===== src/rtl/logcap_pkg.sv =====
// Shared definitions for the trigger capture controller.
//   cap_state_e       : capture FSM state encoding (visible on the state port)
//   PKT_SAMPLE_LSB    : bit offset of the sample field inside a trace packet
//   pkt_run_lsb()     : bit offset of the run-length field (above the sample)
//   pkt_width()       : total packet width
package logcap_pkg;

  typedef enum logic [2:0] {
    ST_IDLE    = 3'd0,
    ST_PREFILL = 3'd1,
    ST_ARMED   = 3'd2,
    ST_POST    = 3'd3,
    ST_FLUSH   = 3'd4,
    ST_DONE    = 3'd5
  } cap_state_e;

  localparam int PKT_SAMPLE_LSB = 0;

  function automatic int pkt_run_lsb(input int sample_width);
    return PKT_SAMPLE_LSB + sample_width;
  endfunction

  function automatic int pkt_width(input int sample_width, input int run_width);
    return sample_width + run_width;
  endfunction

endpackage


===== src/rtl/trigger_match.sv =====
// Trigger evaluation: pattern compare, single-channel edge detect against the
// previous captured sample, and an occurrence counter that fires on the
// n-th match seen while counting is enabled.
//   clk, reset_n      : clock, async active-low reset
//   i_clear           : restart (clears edge history and match counter)
//   i_update          : a captured sample is present (advances edge history)
//   i_count_en        : captured sample while armed (matches are counted)
//   i_sample          : current sample
//   i_pattern/i_care_mask, i_edge_ch/i_edge_rise, i_pattern_en/i_edge_en,
//   i_trig_count      : trigger configuration
//   o_trig            : this sample is the firing match
module trigger_match #(
  parameter int SAMPLE_WIDTH = 16
) (
  input  logic                            clk,
  input  logic                            reset_n,
  input  logic                            i_clear,
  input  logic                            i_update,
  input  logic                            i_count_en,
  input  logic [SAMPLE_WIDTH-1:0]         i_sample,
  input  logic [SAMPLE_WIDTH-1:0]         i_pattern,
  input  logic [SAMPLE_WIDTH-1:0]         i_care_mask,
  input  logic [$clog2(SAMPLE_WIDTH)-1:0] i_edge_ch,
  input  logic                            i_edge_rise,
  input  logic                            i_pattern_en,
  input  logic                            i_edge_en,
  input  logic [7:0]                      i_trig_count,
  output logic                            o_trig
);

  logic       r_prev_bit;
  logic       r_prev_valid;
  logic [7:0] r_match_cnt;

  logic       w_pat_hit;
  logic       w_cur_bit;
  logic       w_edge_hit;
  logic       w_match;
  logic [7:0] w_target;

  assign w_pat_hit = ((i_sample ^ i_pattern) & i_care_mask) == '0;
  assign w_cur_bit = i_sample[i_edge_ch];

  // No edge can be seen until one sample has been captured since the restart.
  assign w_edge_hit = r_prev_valid &&
                      (i_edge_rise ? (!r_prev_bit &&  w_cur_bit)
                                   : ( r_prev_bit && !w_cur_bit));

  // A disabled term is transparent; with both disabled every sample matches.
  assign w_match  = (!i_pattern_en || w_pat_hit) && (!i_edge_en || w_edge_hit);

  // A count of zero behaves as one (fire on the first match).
  assign w_target = (i_trig_count == 8'd0) ? 8'd1 : i_trig_count;

  assign o_trig   = i_count_en && w_match && (r_match_cnt == (w_target - 8'd1));

  always_ff @(posedge clk or negedge reset_n) begin
    if (!reset_n) begin
      r_prev_bit   <= 1'b0;
      r_prev_valid <= 1'b0;
      r_match_cnt  <= 8'd0;
    end else if (i_clear) begin
      r_prev_bit   <= 1'b0;
      r_prev_valid <= 1'b0;
      r_match_cnt  <= 8'd0;
    end else begin
      if (i_update) begin
        r_prev_bit   <= w_cur_bit;
        r_prev_valid <= 1'b1;
      end
      if (i_count_en && w_match) begin
        r_match_cnt <= r_match_cnt + 8'd1;
      end
    end
  end

endmodule


===== src/rtl/trigger_capture_ctrl.sv =====
// Logic-analyser capture controller: samples are packed into {run_len, sample}
// trace packets (optionally run-length compressed), written to a circular
// trace memory with a pre-trigger window and a post-trigger window.
//   clk, reset_n                 : clock, async active-low reset
//   sample_in, sample_valid      : sample stream and its qualifier
//   cfg_*                        : trigger / window / compression configuration
//   start, abort                 : single-cycle commands
//   wr_en, wr_addr, wr_data      : trace memory write port
//   trig_addr                    : address of the trigger packet
//   state, done, cfg_error       : status
//
// state   | meaning
// IDLE    | waiting for start
// PREFILL | filling the pre-trigger window, triggers not evaluated
// ARMED   | circular capture, counting matches
// POST    | capturing the post-trigger window
// FLUSH   | emitting the still-open run, one cycle
// DONE    | capture complete, done asserted
module trigger_capture_ctrl
  import logcap_pkg::*;
#(
  parameter int SAMPLE_WIDTH = 16,
  parameter int RUN_WIDTH    = 16,
  parameter int ADDR_WIDTH   = 10
) (
  input  logic                                 clk,
  input  logic                                 reset_n,
  input  logic [SAMPLE_WIDTH-1:0]              sample_in,
  input  logic                                 sample_valid,
  input  logic [SAMPLE_WIDTH-1:0]              cfg_pattern,
  input  logic [SAMPLE_WIDTH-1:0]              cfg_care_mask,
  input  logic [$clog2(SAMPLE_WIDTH)-1:0]      cfg_edge_ch,
  input  logic                                 cfg_edge_rise,
  input  logic                                 cfg_pattern_en,
  input  logic                                 cfg_edge_en,
  input  logic                                 cfg_rle_en,
  input  logic [7:0]                           cfg_trig_count,
  input  logic [ADDR_WIDTH-1:0]                cfg_pre_count,
  input  logic [ADDR_WIDTH:0]                  cfg_post_count,
  input  logic                                 start,
  input  logic                                 abort,
  output logic                                 wr_en,
  output logic [ADDR_WIDTH-1:0]                wr_addr,
  output logic [RUN_WIDTH+SAMPLE_WIDTH-1:0]    wr_data,
  output logic [ADDR_WIDTH-1:0]                trig_addr,
  output logic [2:0]                           state,
  output logic                                 done,
  output logic                                 cfg_error
);

  localparam int PktW   = pkt_width(SAMPLE_WIDTH, RUN_WIDTH);
  localparam int RunLsb = pkt_run_lsb(SAMPLE_WIDTH);

  localparam logic [RUN_WIDTH-1:0]  RunOne = RUN_WIDTH'(1);
  localparam logic [RUN_WIDTH-1:0]  RunMax = '1;
  localparam logic [ADDR_WIDTH:0]   CntOne = (ADDR_WIDTH+1)'(1);
  localparam logic [ADDR_WIDTH+1:0] Depth  = (ADDR_WIDTH+2)'(1) << ADDR_WIDTH;

  cap_state_e                r_state;
  logic [ADDR_WIDTH-1:0]     r_ptr;
  logic [ADDR_WIDTH:0]       r_cnt;
  logic                      r_wr_en;
  logic [ADDR_WIDTH-1:0]     r_wr_addr;
  logic [PktW-1:0]           r_wr_data;
  logic [ADDR_WIDTH-1:0]     r_trig_addr;
  logic                      r_cfg_error;
  logic                      r_run_open;
  logic [SAMPLE_WIDTH-1:0]   r_run_sample;
  logic [RUN_WIDTH-1:0]      r_run_len;

  cap_state_e                w_state_nxt;
  logic [ADDR_WIDTH-1:0]     w_ptr_nxt;
  logic [ADDR_WIDTH:0]       w_cnt_nxt;
  logic [ADDR_WIDTH-1:0]     w_trig_addr_nxt;
  logic                      w_cfg_error_nxt;
  logic                      w_run_open_nxt;
  logic [SAMPLE_WIDTH-1:0]   w_run_sample_nxt;
  logic [RUN_WIDTH-1:0]      w_run_len_nxt;
  logic                      w_emit;
  logic [PktW-1:0]           w_emit_data;
  logic                      w_start_ok;
  logic                      w_extend;

  logic                      w_capturing;
  logic                      w_trig;
  logic [ADDR_WIDTH:0]       w_post_eff;
  logic [ADDR_WIDTH+1:0]     w_need;
  logic                      w_cfg_fits;

  assign w_capturing = (r_state == ST_PREFILL) || (r_state == ST_ARMED) ||
                       (r_state == ST_POST);

  assign w_post_eff  = (cfg_post_count == '0) ? CntOne : cfg_post_count;
  assign w_need      = {2'b00, cfg_pre_count} + {1'b0, w_post_eff};
  assign w_cfg_fits  = (w_need <= Depth);

  trigger_match #(
    .SAMPLE_WIDTH (SAMPLE_WIDTH)
  ) u_trigger_match (
    .clk          (clk),
    .reset_n      (reset_n),
    .i_clear      (w_start_ok),
    .i_update     (w_capturing && sample_valid && !abort),
    .i_count_en   ((r_state == ST_ARMED) && sample_valid && !abort),
    .i_sample     (sample_in),
    .i_pattern    (cfg_pattern),
    .i_care_mask  (cfg_care_mask),
    .i_edge_ch    (cfg_edge_ch),
    .i_edge_rise  (cfg_edge_rise),
    .i_pattern_en (cfg_pattern_en),
    .i_edge_en    (cfg_edge_en),
    .i_trig_count (cfg_trig_count),
    .o_trig       (w_trig)
  );

  // The trigger sample always opens its own run, so it never extends one.
  assign w_extend = r_run_open && (sample_in == r_run_sample) &&
                    (r_run_len != RunMax) && !w_trig;

  always_comb begin
    w_state_nxt      = r_state;
    w_ptr_nxt        = r_ptr;
    w_cnt_nxt        = r_cnt;
    w_trig_addr_nxt  = r_trig_addr;
    w_cfg_error_nxt  = r_cfg_error;
    w_run_open_nxt   = r_run_open;
    w_run_sample_nxt = r_run_sample;
    w_run_len_nxt    = r_run_len;
    w_emit           = 1'b0;
    w_emit_data      = '0;
    w_start_ok       = 1'b0;

    if (abort) begin
      w_state_nxt    = ST_IDLE;
      w_run_open_nxt = 1'b0;
    end else begin
      case (r_state)
        ST_IDLE, ST_DONE: begin
          if (start) begin
            if (w_cfg_fits) begin
              w_start_ok       = 1'b1;
              w_cfg_error_nxt  = 1'b0;
              w_ptr_nxt        = '0;
              w_run_open_nxt   = 1'b0;
              w_run_sample_nxt = '0;
              w_run_len_nxt    = '0;
              w_cnt_nxt        = {1'b0, cfg_pre_count};
              w_state_nxt      = (cfg_pre_count == '0) ? ST_ARMED : ST_PREFILL;
            end else begin
              w_cfg_error_nxt = 1'b1;
            end
          end
        end

        ST_PREFILL, ST_ARMED, ST_POST: begin
          if (sample_valid) begin
            if (!cfg_rle_en) begin
              // Uncompressed: every sample is a complete packet.
              w_emit = 1'b1;
              w_emit_data[RunLsb +: RUN_WIDTH]               = RunOne;
              w_emit_data[PKT_SAMPLE_LSB +: SAMPLE_WIDTH]    = sample_in;
              case (r_state)
                ST_PREFILL: begin
                  w_cnt_nxt = r_cnt - 1'b1;
                  if (r_cnt == CntOne) w_state_nxt = ST_ARMED;
                end
                ST_ARMED: begin
                  if (w_trig) begin
                    w_trig_addr_nxt = r_ptr;
                    w_cnt_nxt       = w_post_eff - 1'b1;
                    w_state_nxt     = (w_post_eff == CntOne) ? ST_FLUSH : ST_POST;
                  end
                end
                default: begin
                  w_cnt_nxt = r_cnt - 1'b1;
                  if (r_cnt == CntOne) w_state_nxt = ST_FLUSH;
                end
              endcase
            end else if (w_extend) begin
              w_run_len_nxt = r_run_len + 1'b1;
            end else if ((r_state == ST_POST) && r_run_open && (r_cnt == '0)) begin
              // Window full: the open run is the last packet, this sample is
              // not part of the capture.
              w_state_nxt = ST_FLUSH;
            end else begin
              // Run boundary: emit the open run, start a new one here.
              if (r_run_open) begin
                w_emit = 1'b1;
                w_emit_data[RunLsb +: RUN_WIDTH]            = r_run_len;
                w_emit_data[PKT_SAMPLE_LSB +: SAMPLE_WIDTH] = r_run_sample;
              end
              w_run_open_nxt   = 1'b1;
              w_run_sample_nxt = sample_in;
              w_run_len_nxt    = RunOne;
              case (r_state)
                ST_PREFILL: begin
                  if (r_run_open) begin
                    w_cnt_nxt = r_cnt - 1'b1;
                    if (r_cnt == CntOne) w_state_nxt = ST_ARMED;
                  end
                end
                ST_ARMED: begin
                  if (w_trig) begin
                    // Trigger run lands after the run being emitted now.
                    w_trig_addr_nxt = r_run_open ? (r_ptr + 1'b1) : r_ptr;
                    w_cnt_nxt       = w_post_eff - 1'b1;
                    w_state_nxt     = ST_POST;
                  end
                end
                default: begin
                  w_cnt_nxt = r_cnt - 1'b1;
                end
              endcase
            end
          end
        end

        ST_FLUSH: begin
          if (r_run_open) begin
            w_emit = 1'b1;
            w_emit_data[RunLsb +: RUN_WIDTH]            = r_run_len;
            w_emit_data[PKT_SAMPLE_LSB +: SAMPLE_WIDTH] = r_run_sample;
          end
          w_run_open_nxt = 1'b0;
          w_state_nxt    = ST_DONE;
        end

        default: begin
          w_state_nxt = ST_IDLE;
        end
      endcase
    end

    if (w_emit) w_ptr_nxt = r_ptr + 1'b1;
  end

  always_ff @(posedge clk or negedge reset_n) begin
    if (!reset_n) begin
      r_state      <= ST_IDLE;
      r_ptr        <= '0;
      r_cnt        <= '0;
      r_wr_en      <= 1'b0;
      r_wr_addr    <= '0;
      r_wr_data    <= '0;
      r_trig_addr  <= '0;
      r_cfg_error  <= 1'b0;
      r_run_open   <= 1'b0;
      r_run_sample <= '0;
      r_run_len    <= '0;
    end else begin
      r_state      <= w_state_nxt;
      r_ptr        <= w_ptr_nxt;
      r_cnt        <= w_cnt_nxt;
      r_trig_addr  <= w_trig_addr_nxt;
      r_cfg_error  <= w_cfg_error_nxt;
      r_run_open   <= w_run_open_nxt;
      r_run_sample <= w_run_sample_nxt;
      r_run_len    <= w_run_len_nxt;
      r_wr_en      <= w_emit;
      if (w_emit) begin
        r_wr_addr <= r_ptr;
        r_wr_data <= w_emit_data;
      end else if (w_start_ok) begin
        r_wr_addr <= '0;
      end
    end
  end

  assign wr_en     = r_wr_en;
  assign wr_addr   = r_wr_addr;
  assign wr_data   = r_wr_data;
  assign trig_addr = r_trig_addr;
  assign state     = r_state;
  assign done      = (r_state == ST_DONE);
  assign cfg_error = r_cfg_error;

endmodule


===== config.mk =====
export PLATFORM = ihp-sg13g2
export DESIGN_NAME = trigger_capture_ctrl
export DESIGN_NICKNAME = d
export VERILOG_FILES = /design/src/rtl/logcap_pkg.sv /design/src/rtl/trigger_match.sv /design/src/rtl/trigger_capture_ctrl.sv
export SDC_FILE = /design/constraint.sdc
export NUM_CORES = 1
export LEC_CHECK = 0
export BUFFER_PORTS_ARGS = -buffer_cell sg13g2_buf_2
export CORE_ASPECT_RATIO = 0.8
export CORE_UTILIZATION = 40
export DETAILED_ROUTE_END_ITERATION = 10
export GPL_TIMING_DRIVEN = 0
export PLACE_DENSITY = 0.69
export SLEW_MARGIN = 20
export SYNTH_ARGS = -nofsm -noshare
export SYNTH_HDL_FRONTEND = slang
export SYNTH_SLANG_ARGS = --single-unit

===== constraint.sdc =====
create_clock -name clk -period 3.4 [get_ports clk]
set_input_delay 0 -clock clk [delete_from_list [all_inputs] [get_ports clk]]
set_output_delay 0 -clock clk [all_outputs]
set_load 0.005 [all_outputs]

Yosys cells after proc, flatten, opt, wreduce, memory -nomap -nowiden
Index checks and enable logic that the tools add are counted.
- memories kept: 0
- bits in latches: 0
- memory bits (read-only): 0
- flip-flop bits (word level): 121
- logic and storage cells: 207
- output and inout bits: 58
- RAM bits: 0
- input bits: 90
- add/sub/neg operators: 7
- reduce and logical (&&, ||, !) cells: 53
- mux-type cells: 93
- $lt $le $gt $ge: 2
- divide/modulo/power cells: 0
- shift-type cells: 0
- eq/ne operators: 35
- bitwise gates (word level): 3
- multipliers: 0
- operators by type and width (kind ; count):
    32-bit 2-to-1 mux ; 6
    16-bit 2-to-1 mux ; 10
    10-bit 2-to-1 mux ; 15
    11-bit 2-to-1 mux ; 10
    16-bit case mux with 2 select lines ; 2
    32-bit case mux with 2 select lines ; 1
    11-bit case mux with 2 select lines ; 2
    3-bit 2-to-1 mux ; 13
    3-bit inequality test, second input constant ; 9
    1-bit 2-to-1 mux ; 24
    8-bit 2-to-1 mux ; 3
    6-bit inequality test, second input constant ; 4
    11-bit by 1-bit == test with 1-bit output, second input constant ; 2
    11-bit logical NOT ; 2
    11-bit by 1-bit subtractor with 11-bit output, second input constant ; 2
    9-bit AND reduction ; 2
    2-bit nonzero test ; 9
    16-bit by 1-bit adder with 16-bit output, second input constant ; 1
    16-bit AND ; 1
    16-bit == test ; 1
    16-bit logical NOT ; 1
    16-bit inequality test, second input constant ; 1
    2-bit inequality test, second input constant ; 8
    8-bit AND reduction ; 2
    34 further kinds ; 62

Logic depth before layout (Yosys ltp)
Gate-level depths: netlist of the first run.
- word-level depth: 19
- mapped depth: 14
- depth with buffers taken out: 12

Hierarchy
Synthesis of the first run repeated with hierarchy kept, for this count alone.
- cell total of the unflattened synthesis: 1025
- area total of the unflattened synthesis: 14732.5 µm²
- by module, submodules not included (module ; cells an instance ; seq. area each (µm²) ; area an instance (µm²) ; times used):
    trigger_capture_ctrl ; 857 ; 5437.8 ; 12495.7 ; 1
    trigger_match ; 168 ; 489.9 ; 2236.8 ; 1

Worst setup path after synthesis of the first run
Ideal clock, no wire load.
- kind: register -> register
- start: register r_run_len[0]
- end: register r_run_sample[11]
- setup slack: 1.431 ns
- library setup time: 0.118 ns
- data arrival time: 1.851 ns
- stages on the path, launching flop included: 15
- path through: dfrbpq_1 -> buf_1 -> and3_1 -> buf_1 -> and4_1 -> buf_1 -> nand4_1 -> nor2_1 -> or4_1 -> a21oi_1 -> a21oi_1 -> nand2_1 -> buf_4 -> buf_8 -> mux2_1
- longest elaborated chain between the ends: 5
- RTL lines (element ; RTL line ; RTL):
    start, declared ; trigger_capture_ctrl.sv:69 ; logic [RUN_WIDTH-1:0] r_run_len;
    start signal, assigned ; trigger_capture_ctrl.sv:258 ; r_run_len <= w_run_len_nxt;
    16-bit inequality test ; trigger_capture_ctrl.sv:118 ; (r_run_len != RunMax) && !w_trig;
    1-bit logical AND ; trigger_capture_ctrl.sv:117 ; assign w_extend = r_run_open && (sample_in == r_run_sample) &&
    1-bit logical AND ; trigger_capture_ctrl.sv:118 ;
    2-bit inequality test (no line) ; - ;
    8-bit AND reduction (no line) ; - ;
    end signal, assigned ; trigger_capture_ctrl.sv:257 ; r_run_sample <= w_run_sample_nxt;
    end, declared ; trigger_capture_ctrl.sv:68 ; logic [SAMPLE_WIDTH-1:0] r_run_sample;
Every way passes these cells.
A chain may end at the register's enable or synchronous reset.

Worst setup path after layout of the first run
- start: register r_run_len[0]
- end: register r_run_sample[5]
Same word-level chain as after synthesis.

==> flow_metrics.tcl, run 1 <==
set metrics [dict create \
    status "finished, violations left" \
    violations "fanout limit" \
    antenna_left 0 \
    cp_slowest_cell "a21oi_1" \
    finClkSkew_ns 0.0112 \
    ir_drop_mv 5.18 \
    final-setup-viol-count 0 \
    dp_hpwl_um 28600 \
    io_buffers 110 \
    firstDrtPassIters 5 \
    die_x_um 251 \
    initial_utilization 0.408 \
    htree_levels 5 \
    synth_area_um2 15000 \
    wl_per_cell_um 28.2 \
    die-area_um2 52200 \
    hold_slack_ns 0.0219 \
    grt_pass1_vias 8467 \
    synth_most_common_cell "dfrbpq_1" \
    wl_metal4_um 1150 \
    p_leak_uw 1.24 \
    rrSetupSlack_ns 0.54 \
    synthToLayoutAreaGrowth_pct 23.2 \
    grt_pass1_wl_um 56800 \
    start_kind "flip-flop" \
    synth_common_cells "121 x dfrbpq_1, 95 x nand2_1, 88 x o21ai_1" \
    synth.top_cell.area_share 0.397 \
    cp.buffers_inverters 7 \
    min_path_type "primary input to flip-flop" \
    synth_cells 1038 \
    fin_tns_setup_ns 0 \
    maxSlewViolCount 0 \
    placed_cells 1216 \
    num_vias 8240 \
    hold_buffers 27 \
    n_fill_cell 2166 \
    power_density_nw_per_um2 298 \
    worstSkewPairLatency_ns 0.37 \
    fin_cells 1299 \
    min_period_ns 2.86 \
    track_usage 0.0925 \
    rr_endpoint "r_run_sample[5]" \
    cp_max_fo 8 \
    slew_headroom 0.811 \
    cp_data_required_time_ns 3.64 \
    n_antenna_cell 0 \
    cpPeakStageDelay_ns 0.40 \
    cts.sinks 121 \
    synth.distinct_cells 34 \
    grt_start_max_net_pins 17 \
    timing.rr.start "r_run_len[0]" \
    avgViaCountPerCell 6.34 \
    cp_top_family "buffers and inverters" \
    postRouteWirelength_um 36700 \
    post-route-period-util 0.841 \
    gp_congestion 0.503 \
    min_to "r_cnt[5]" \
    drt_iter0_markers 531 \
    n_tap_cell 0 \
    ys.flop_type "dfrbpq_1" \
    cts_buffer_depth 3 \
    wl_metal3_um 16800 \
    final_net_count 1384 \
    cts_root_buffer "buf_8" \
    drc_errors 0 \
    ys_warn_count 1 \
    synth_top_cell_by_area "dfrbpq_1" \
    dpl-instance-area_um2 16400 \
    drive_above_1_share 0.141 \
    avgSynthCellArea_um2 14.4 \
    num_io_pins 148 \
    ys_seq_elements 121 \
    crit_chain "buf_1 -> and3_1 -> buf_1 -> and4_1 -> buf_1 -> nand4_1 -> nor2_1 -> or4_1 -> a21oi_1 -> buf_1 -> a21oi_1 -> nand2_1 -> buf_4 -> buf_8 -> buf_1 -> mux2_1" \
    synth_area_leaders "dfrbpq_1 40%, o21ai_1 5.3%, xor2_1 4.8%" \
    clkSlewWorstSetupHoldPaths_ns 0.02 \
    wirelength_metal2_um 18600 \
    synth_nets 1128 \
    hold_start "cfg_pre_count[5]" \
    arrival_ns 3.10 \
    critPathKind "flip-flop to flip-flop" \
    maxCapViolations 0 \
    whs_path_depth 4 \
    core_area_um2 36700 \
    cpMostUsedCell "buf_1" \
    reg2reg_depth 16 \
    antenna_found_initial 0 \
    max_freq_ghz 0.350 \
    tightest_slew_ns 0.474 \
    overflow 0 \
    yosysSeqAreaShare 0.397 \
    critPathCaptureType "flip-flop" \
    cts_buffers 49 \
    cts_tree "done" \
    post-route-cell-area_um2 18400 \
    ctsResizeCount 0 \
    drv_fanout 1 \
    final_hold_viol_count 0 \
    rsz0062_at_grt "no" \
    postCtsSetupRepairBufs 0 \
    rows 45 \
    die_height_um 208 \
]
power by group:
| group | switching [µW] | internal, µW |
|---|---|---|
| registers | 152 | 2390 |
| clock network | 561 | 1400 |
| logic | 527 | 468 |
| total | 1240 | 4260 |
placed cells by master (no fill, tap or decap), types with 26 or more instances in the layout:
cell           Yosys  final
buf_1             86    154
buf_2             11    121
dfrbpq_1         121    121
nand2_1           95     95
o21ai_1           88     88
inv_1             74     81
a22oi_1           59     59
nor2_1            58     58
a21oi_1           55     55
xor2_1            49     49
and2_1            35     35
nand3_1           34     34
buf_8              1     34
mux2_1            31     31
dlygate4sd3_1      0     27
nand4_1           26     26
metrics by stage:
step           power (µW)  worst slack [ns]  utilization
2_1_floorplan        3150              1.43            -
3_3_place_gp         3480             0.834        0.435
3_5_place_dp         3520             0.591        0.449
4_1_cts              5510             0.581        0.503
5_1_grt              5730             0.274        0.503
6_report             5500             0.542        0.503
worst max-delay path by stage:
stage	to	cells after the start	slack, ns	from
2_1_floorplan	r_run_sample[11]	14	1.43	r_run_len[0]
3_3_place_gp	r_run_sample[11]	14	0.83	r_run_len[0]
3_5_place_dp	r_run_sample[5]	16	0.59	r_run_len[0]
4_1_cts	r_run_sample[5]	16	0.58	r_run_len[0]
5_1_grt	r_run_sample[5]	16	0.27	r_run_len[0]
6_report	r_run_sample[5]	16	0.54	r_run_len[0]
state kept, by name, indices dropped and copies added, names as in the netlist:
name,flops
cfg_error,1
r_cnt,11
r_ptr,10
r_run_len,16
r_run_open,1
r_run_sample,16
state,3
trig_addr,10
u_trigger_match.r_match_cnt,8
u_trigger_match.r_prev_bit,1
u_trigger_match.r_prev_valid,1
wr_addr,10
wr_data,32
wr_en,1
final cells by class:
cell class	instances	area, µm²	area share
sequential	121	5930	0.322
timing repair buffer	205	1930	0.105
clock inverter	7	38.1	0.00207
buffer	104	835	0.0453
inverter	74	403	0.0219
clock buffer	49	1500	0.0816
multi-input combinational	739	7790	0.423
worst reg2reg max path: cells and delay by family, from the launching register on:
| family | cells | stage delay, ns |
|---|---|---|
| flops | 1 | 0.16 |
| simple gates | 6 | 0.96 |
| compound gates | 2 | 0.44 |
| buf+inv | 7 | 0.99 |
| mux | 1 | 0.18 |
logic make-up (layout without fill, tap and decap cells):
group                  after synthesis  in the layout  share of synthesized area
buffers and inverters              178            439                     0.0828
XOR/XNOR                            72             72                     0.0699
flip-flops                         121            121                      0.397
AO/OA/AOI/OAI                      232            232                      0.156
multiplexers                        35             35                     0.0478
AND/OR/NAND/NOR                    400            400                      0.247
layer usage:
layer | GRT usage | vias to the layer above | share of wire
Metal3 | 0.158 | 234 | 0.46
Metal1 | - | 4194 | -
Metal4 | 0.000503 | 10 | 0.031
Metal5 | 0 | - | 0.0021
Metal2 | 0.217 | 3802 | 0.51
Note: power is estimated with default switching activity, not from simulation.
==> inputs of run 2 (changes only) <==
- ABC_AREA: default -> 1
- clock period: 3.4 -> 2.7 ns (I/O delays scaled with it)
==> flow_metrics.tcl, run 2 <==
set metrics [dict create \
    antenna_found_initial 0 \
    postRouteWirelength_um 36300 \
    synth_most_common_cell "nand2_1" \
    wirelength_metal2_um 17700 \
    antenna_left 0 \
    drt_iter0_markers 391 \
    power_density_nw_per_um2 402 \
    io_buffers 131 \
    initial_utilization 0.408 \
    cp_data_required_time_ns 2.93 \
    ys_seq_elements 121 \
    layout_commonest_cell "nand2_1" \
    status "finished, violations left" \
    wl_per_cell_um 25.8 \
    track_usage 0.0942 \
    cp_slowest_cell "dfrbpq_2" \
    power.total_uw 7350 \
    die_x_um 247 \
    drive_above_1_share 0.177 \
    gp_congestion 0.583 \
    maxSlewViolCount 0 \
    finClkSkew_ns 0.00571 \
    n_fill_cell 2068 \
    die-area_um2 50500 \
    n_antenna_cell 0 \
    fin_tns_setup_ns 0 \
    reg2reg_depth 28 \
    dp_slack_ns -0.480 \
    p_leak_uw 1.17 \
    maxCapViolations 0 \
    final_hold_viol_count 0 \
    ys.flop_type "dfrbpq_1" \
    dp_hpwl_um 28100 \
    cpPeakStageDelay_ns 0.20 \
    post-route-period-util 0.944 \
    max_freq_ghz 0.392 \
    final-setup-viol-count 0 \
    cts_buffer_depth 3 \
    core_area_um2 35200 \
    synth_area_um2 14400 \
    cts_root_buffer "buf_8" \
    worstSkewPairLatency_ns 0.37 \
    grt_start_max_net_pins 17 \
    synthToLayoutAreaGrowth_pct 27.0 \
    firstDrtPassIters 4 \
    rows 44 \
    start_kind "flip-flop" \
    synth_cells 1115 \
    wl_metal4_um 1150 \
    final_net_count 1494 \
    min_period_ns 2.55 \
    synth.top_cell.area_share 0.412 \
    arrival_ns 2.78 \
    grt_pass1_wl_um 55600 \
    rrSetupSlack_ns 0.15 \
    cts_tree "done" \
    multi_input_comb_area_um2 7200 \
    synth_area_leaders "dfrbpq_1 41%, nand2_1 13%, nand3_1 8.1%" \
    clkSlewWorstSetupHoldPaths_ns 0.03 \
    violations "fanout limit" \
    rr_endpoint "r_run_sample[12]" \
    ys_warn_count 1 \
    final_cell_mix "263 x nand2_1, 144 x buf_2, 128 x nand3_1" \
    cp_max_fo 8 \
    largest_reg_flops 32 \
    overflow 0 \
    synth_nets 1205 \
    wl_metal3_um 17400 \
    cpMostUsedCell "nor2b_2" \
    avgViaCountPerCell 5.89 \
    drv_fanout 1 \
    highest_layer "Metal5" \
    grt_pass1_vias 8375 \
    synth.distinct_cells 33 \
    regArea_um2 5930 \
    critPathKind "flip-flop to flip-flop" \
    tightest_slew_ns 0.306 \
    num_io_pins 148 \
    hold_slack_ns 0.00801 \
    slew_headroom 0.878 \
    htree_levels 5 \
    drc_errors 0 \
    min_path_type "primary input to async pin" \
    cts.sinks 121 \
    critPathCaptureType "flip-flop" \
    n_tap_cell 0 \
    avgSynthCellArea_um2 12.9 \
    cts_buffers 49 \
    setup_ws_ns 0.150 \
    num_vias 8294 \
    timing.rr.start "r_run_len[1]" \
    synth_common_cells "263 x nand2_1, 128 x nand3_1, 125 x o21ai_1" \
    synth_top_cell_by_area "dfrbpq_1" \
    ir_drop_mv 14.8 \
    die_height_um 205 \
    yosysSeqAreaShare 0.412 \
]
-- run 2: per-layer routing --
metal   GRT usage  vias to the layer above
Metal1          -                     4321
Metal2      0.216                     3777
Metal3      0.165                      193
Metal4          0                        3
Metal5          0                        -
-- run 2: critical path, delay by kind of cell, from the launching register on --
kind	cells	cell delay [ns]
buffers and inverters	9	0.70
AO/OA/AOI/OAI	1	0.10
flip-flops	1	0.20
AND/OR/NAND/NOR	18	1.41
-- run 2: cells by family (layout without fill, tap and decap cells) --
family / after synthesis / in the layout / share of synthesized area
simple gates: 598 / 598 / 0.342
compound gates: 191 / 191 / 0.126
buf+inv: 173 / 467 / 0.0880
flops: 121 / 121 / 0.412
xor+xnor: 32 / 32 / 0.0323
-- run 2: cell type report --
class / instances / area share
sequential: 121 / 0.325
timing repair buffer: 240 / 0.128
clock inverter: 7 / 0.00209
clock buffer: 49 / 0.0824
inverter: 110 / 0.0332
multi-input combinational: 821 / 0.394
buffer: 61 / 0.0353
-- run 2: worst max-delay path by stage --
stage | startpoint | endpoint | slack [ns] | cells after the start
3_3_place_gp | sample_in[13] | r_run_sample[11] | 0.19 | 18
5_1_grt | cfg_post_count[10] | r_run_sample[9] | -0.01 | 27
6_report | r_run_len[1] | r_run_sample[12] | 0.15 | 28
2_1_floorplan | r_run_len[0] | r_run_sample[10] | 0.70 | 25
4_1_cts | sample_in[3] | r_ptr[9] | 0.0009 | 21
3_5_place_dp | sample_in[13] | r_run_sample[12] | -0.48 | 22
-- run 2: what timing repair did --
action / CTS / global route
endpoints found under the setup margin: 29 / 77
gates resized for setup: 7 / 15
endpoints found under the hold margin: 45 / 0
pin swaps: 0 / 7
hold buffers: 32 / 0
setup buffers: 3 / 13
-- run 2: through the flow --
stage / instance area [µm²] / util / cells
2_1_floorplan: 14400 / - / 1115
3_3_place_gp: 15600 / 0.442 / 1246
3_5_place_dp: 16000 / 0.455 / 1307
4_1_cts: 18100 / 0.515 / 1398
5_1_grt: 18300 / 0.519 / 1409
6_report: 18300 / 0.519 / 1409
-- run 2: power by group --
group          internal, µW  switching, µW  total (µW)
Sequential             3060            206        3270
Combinational           678            935        1610
Clock                  1760            703        2460
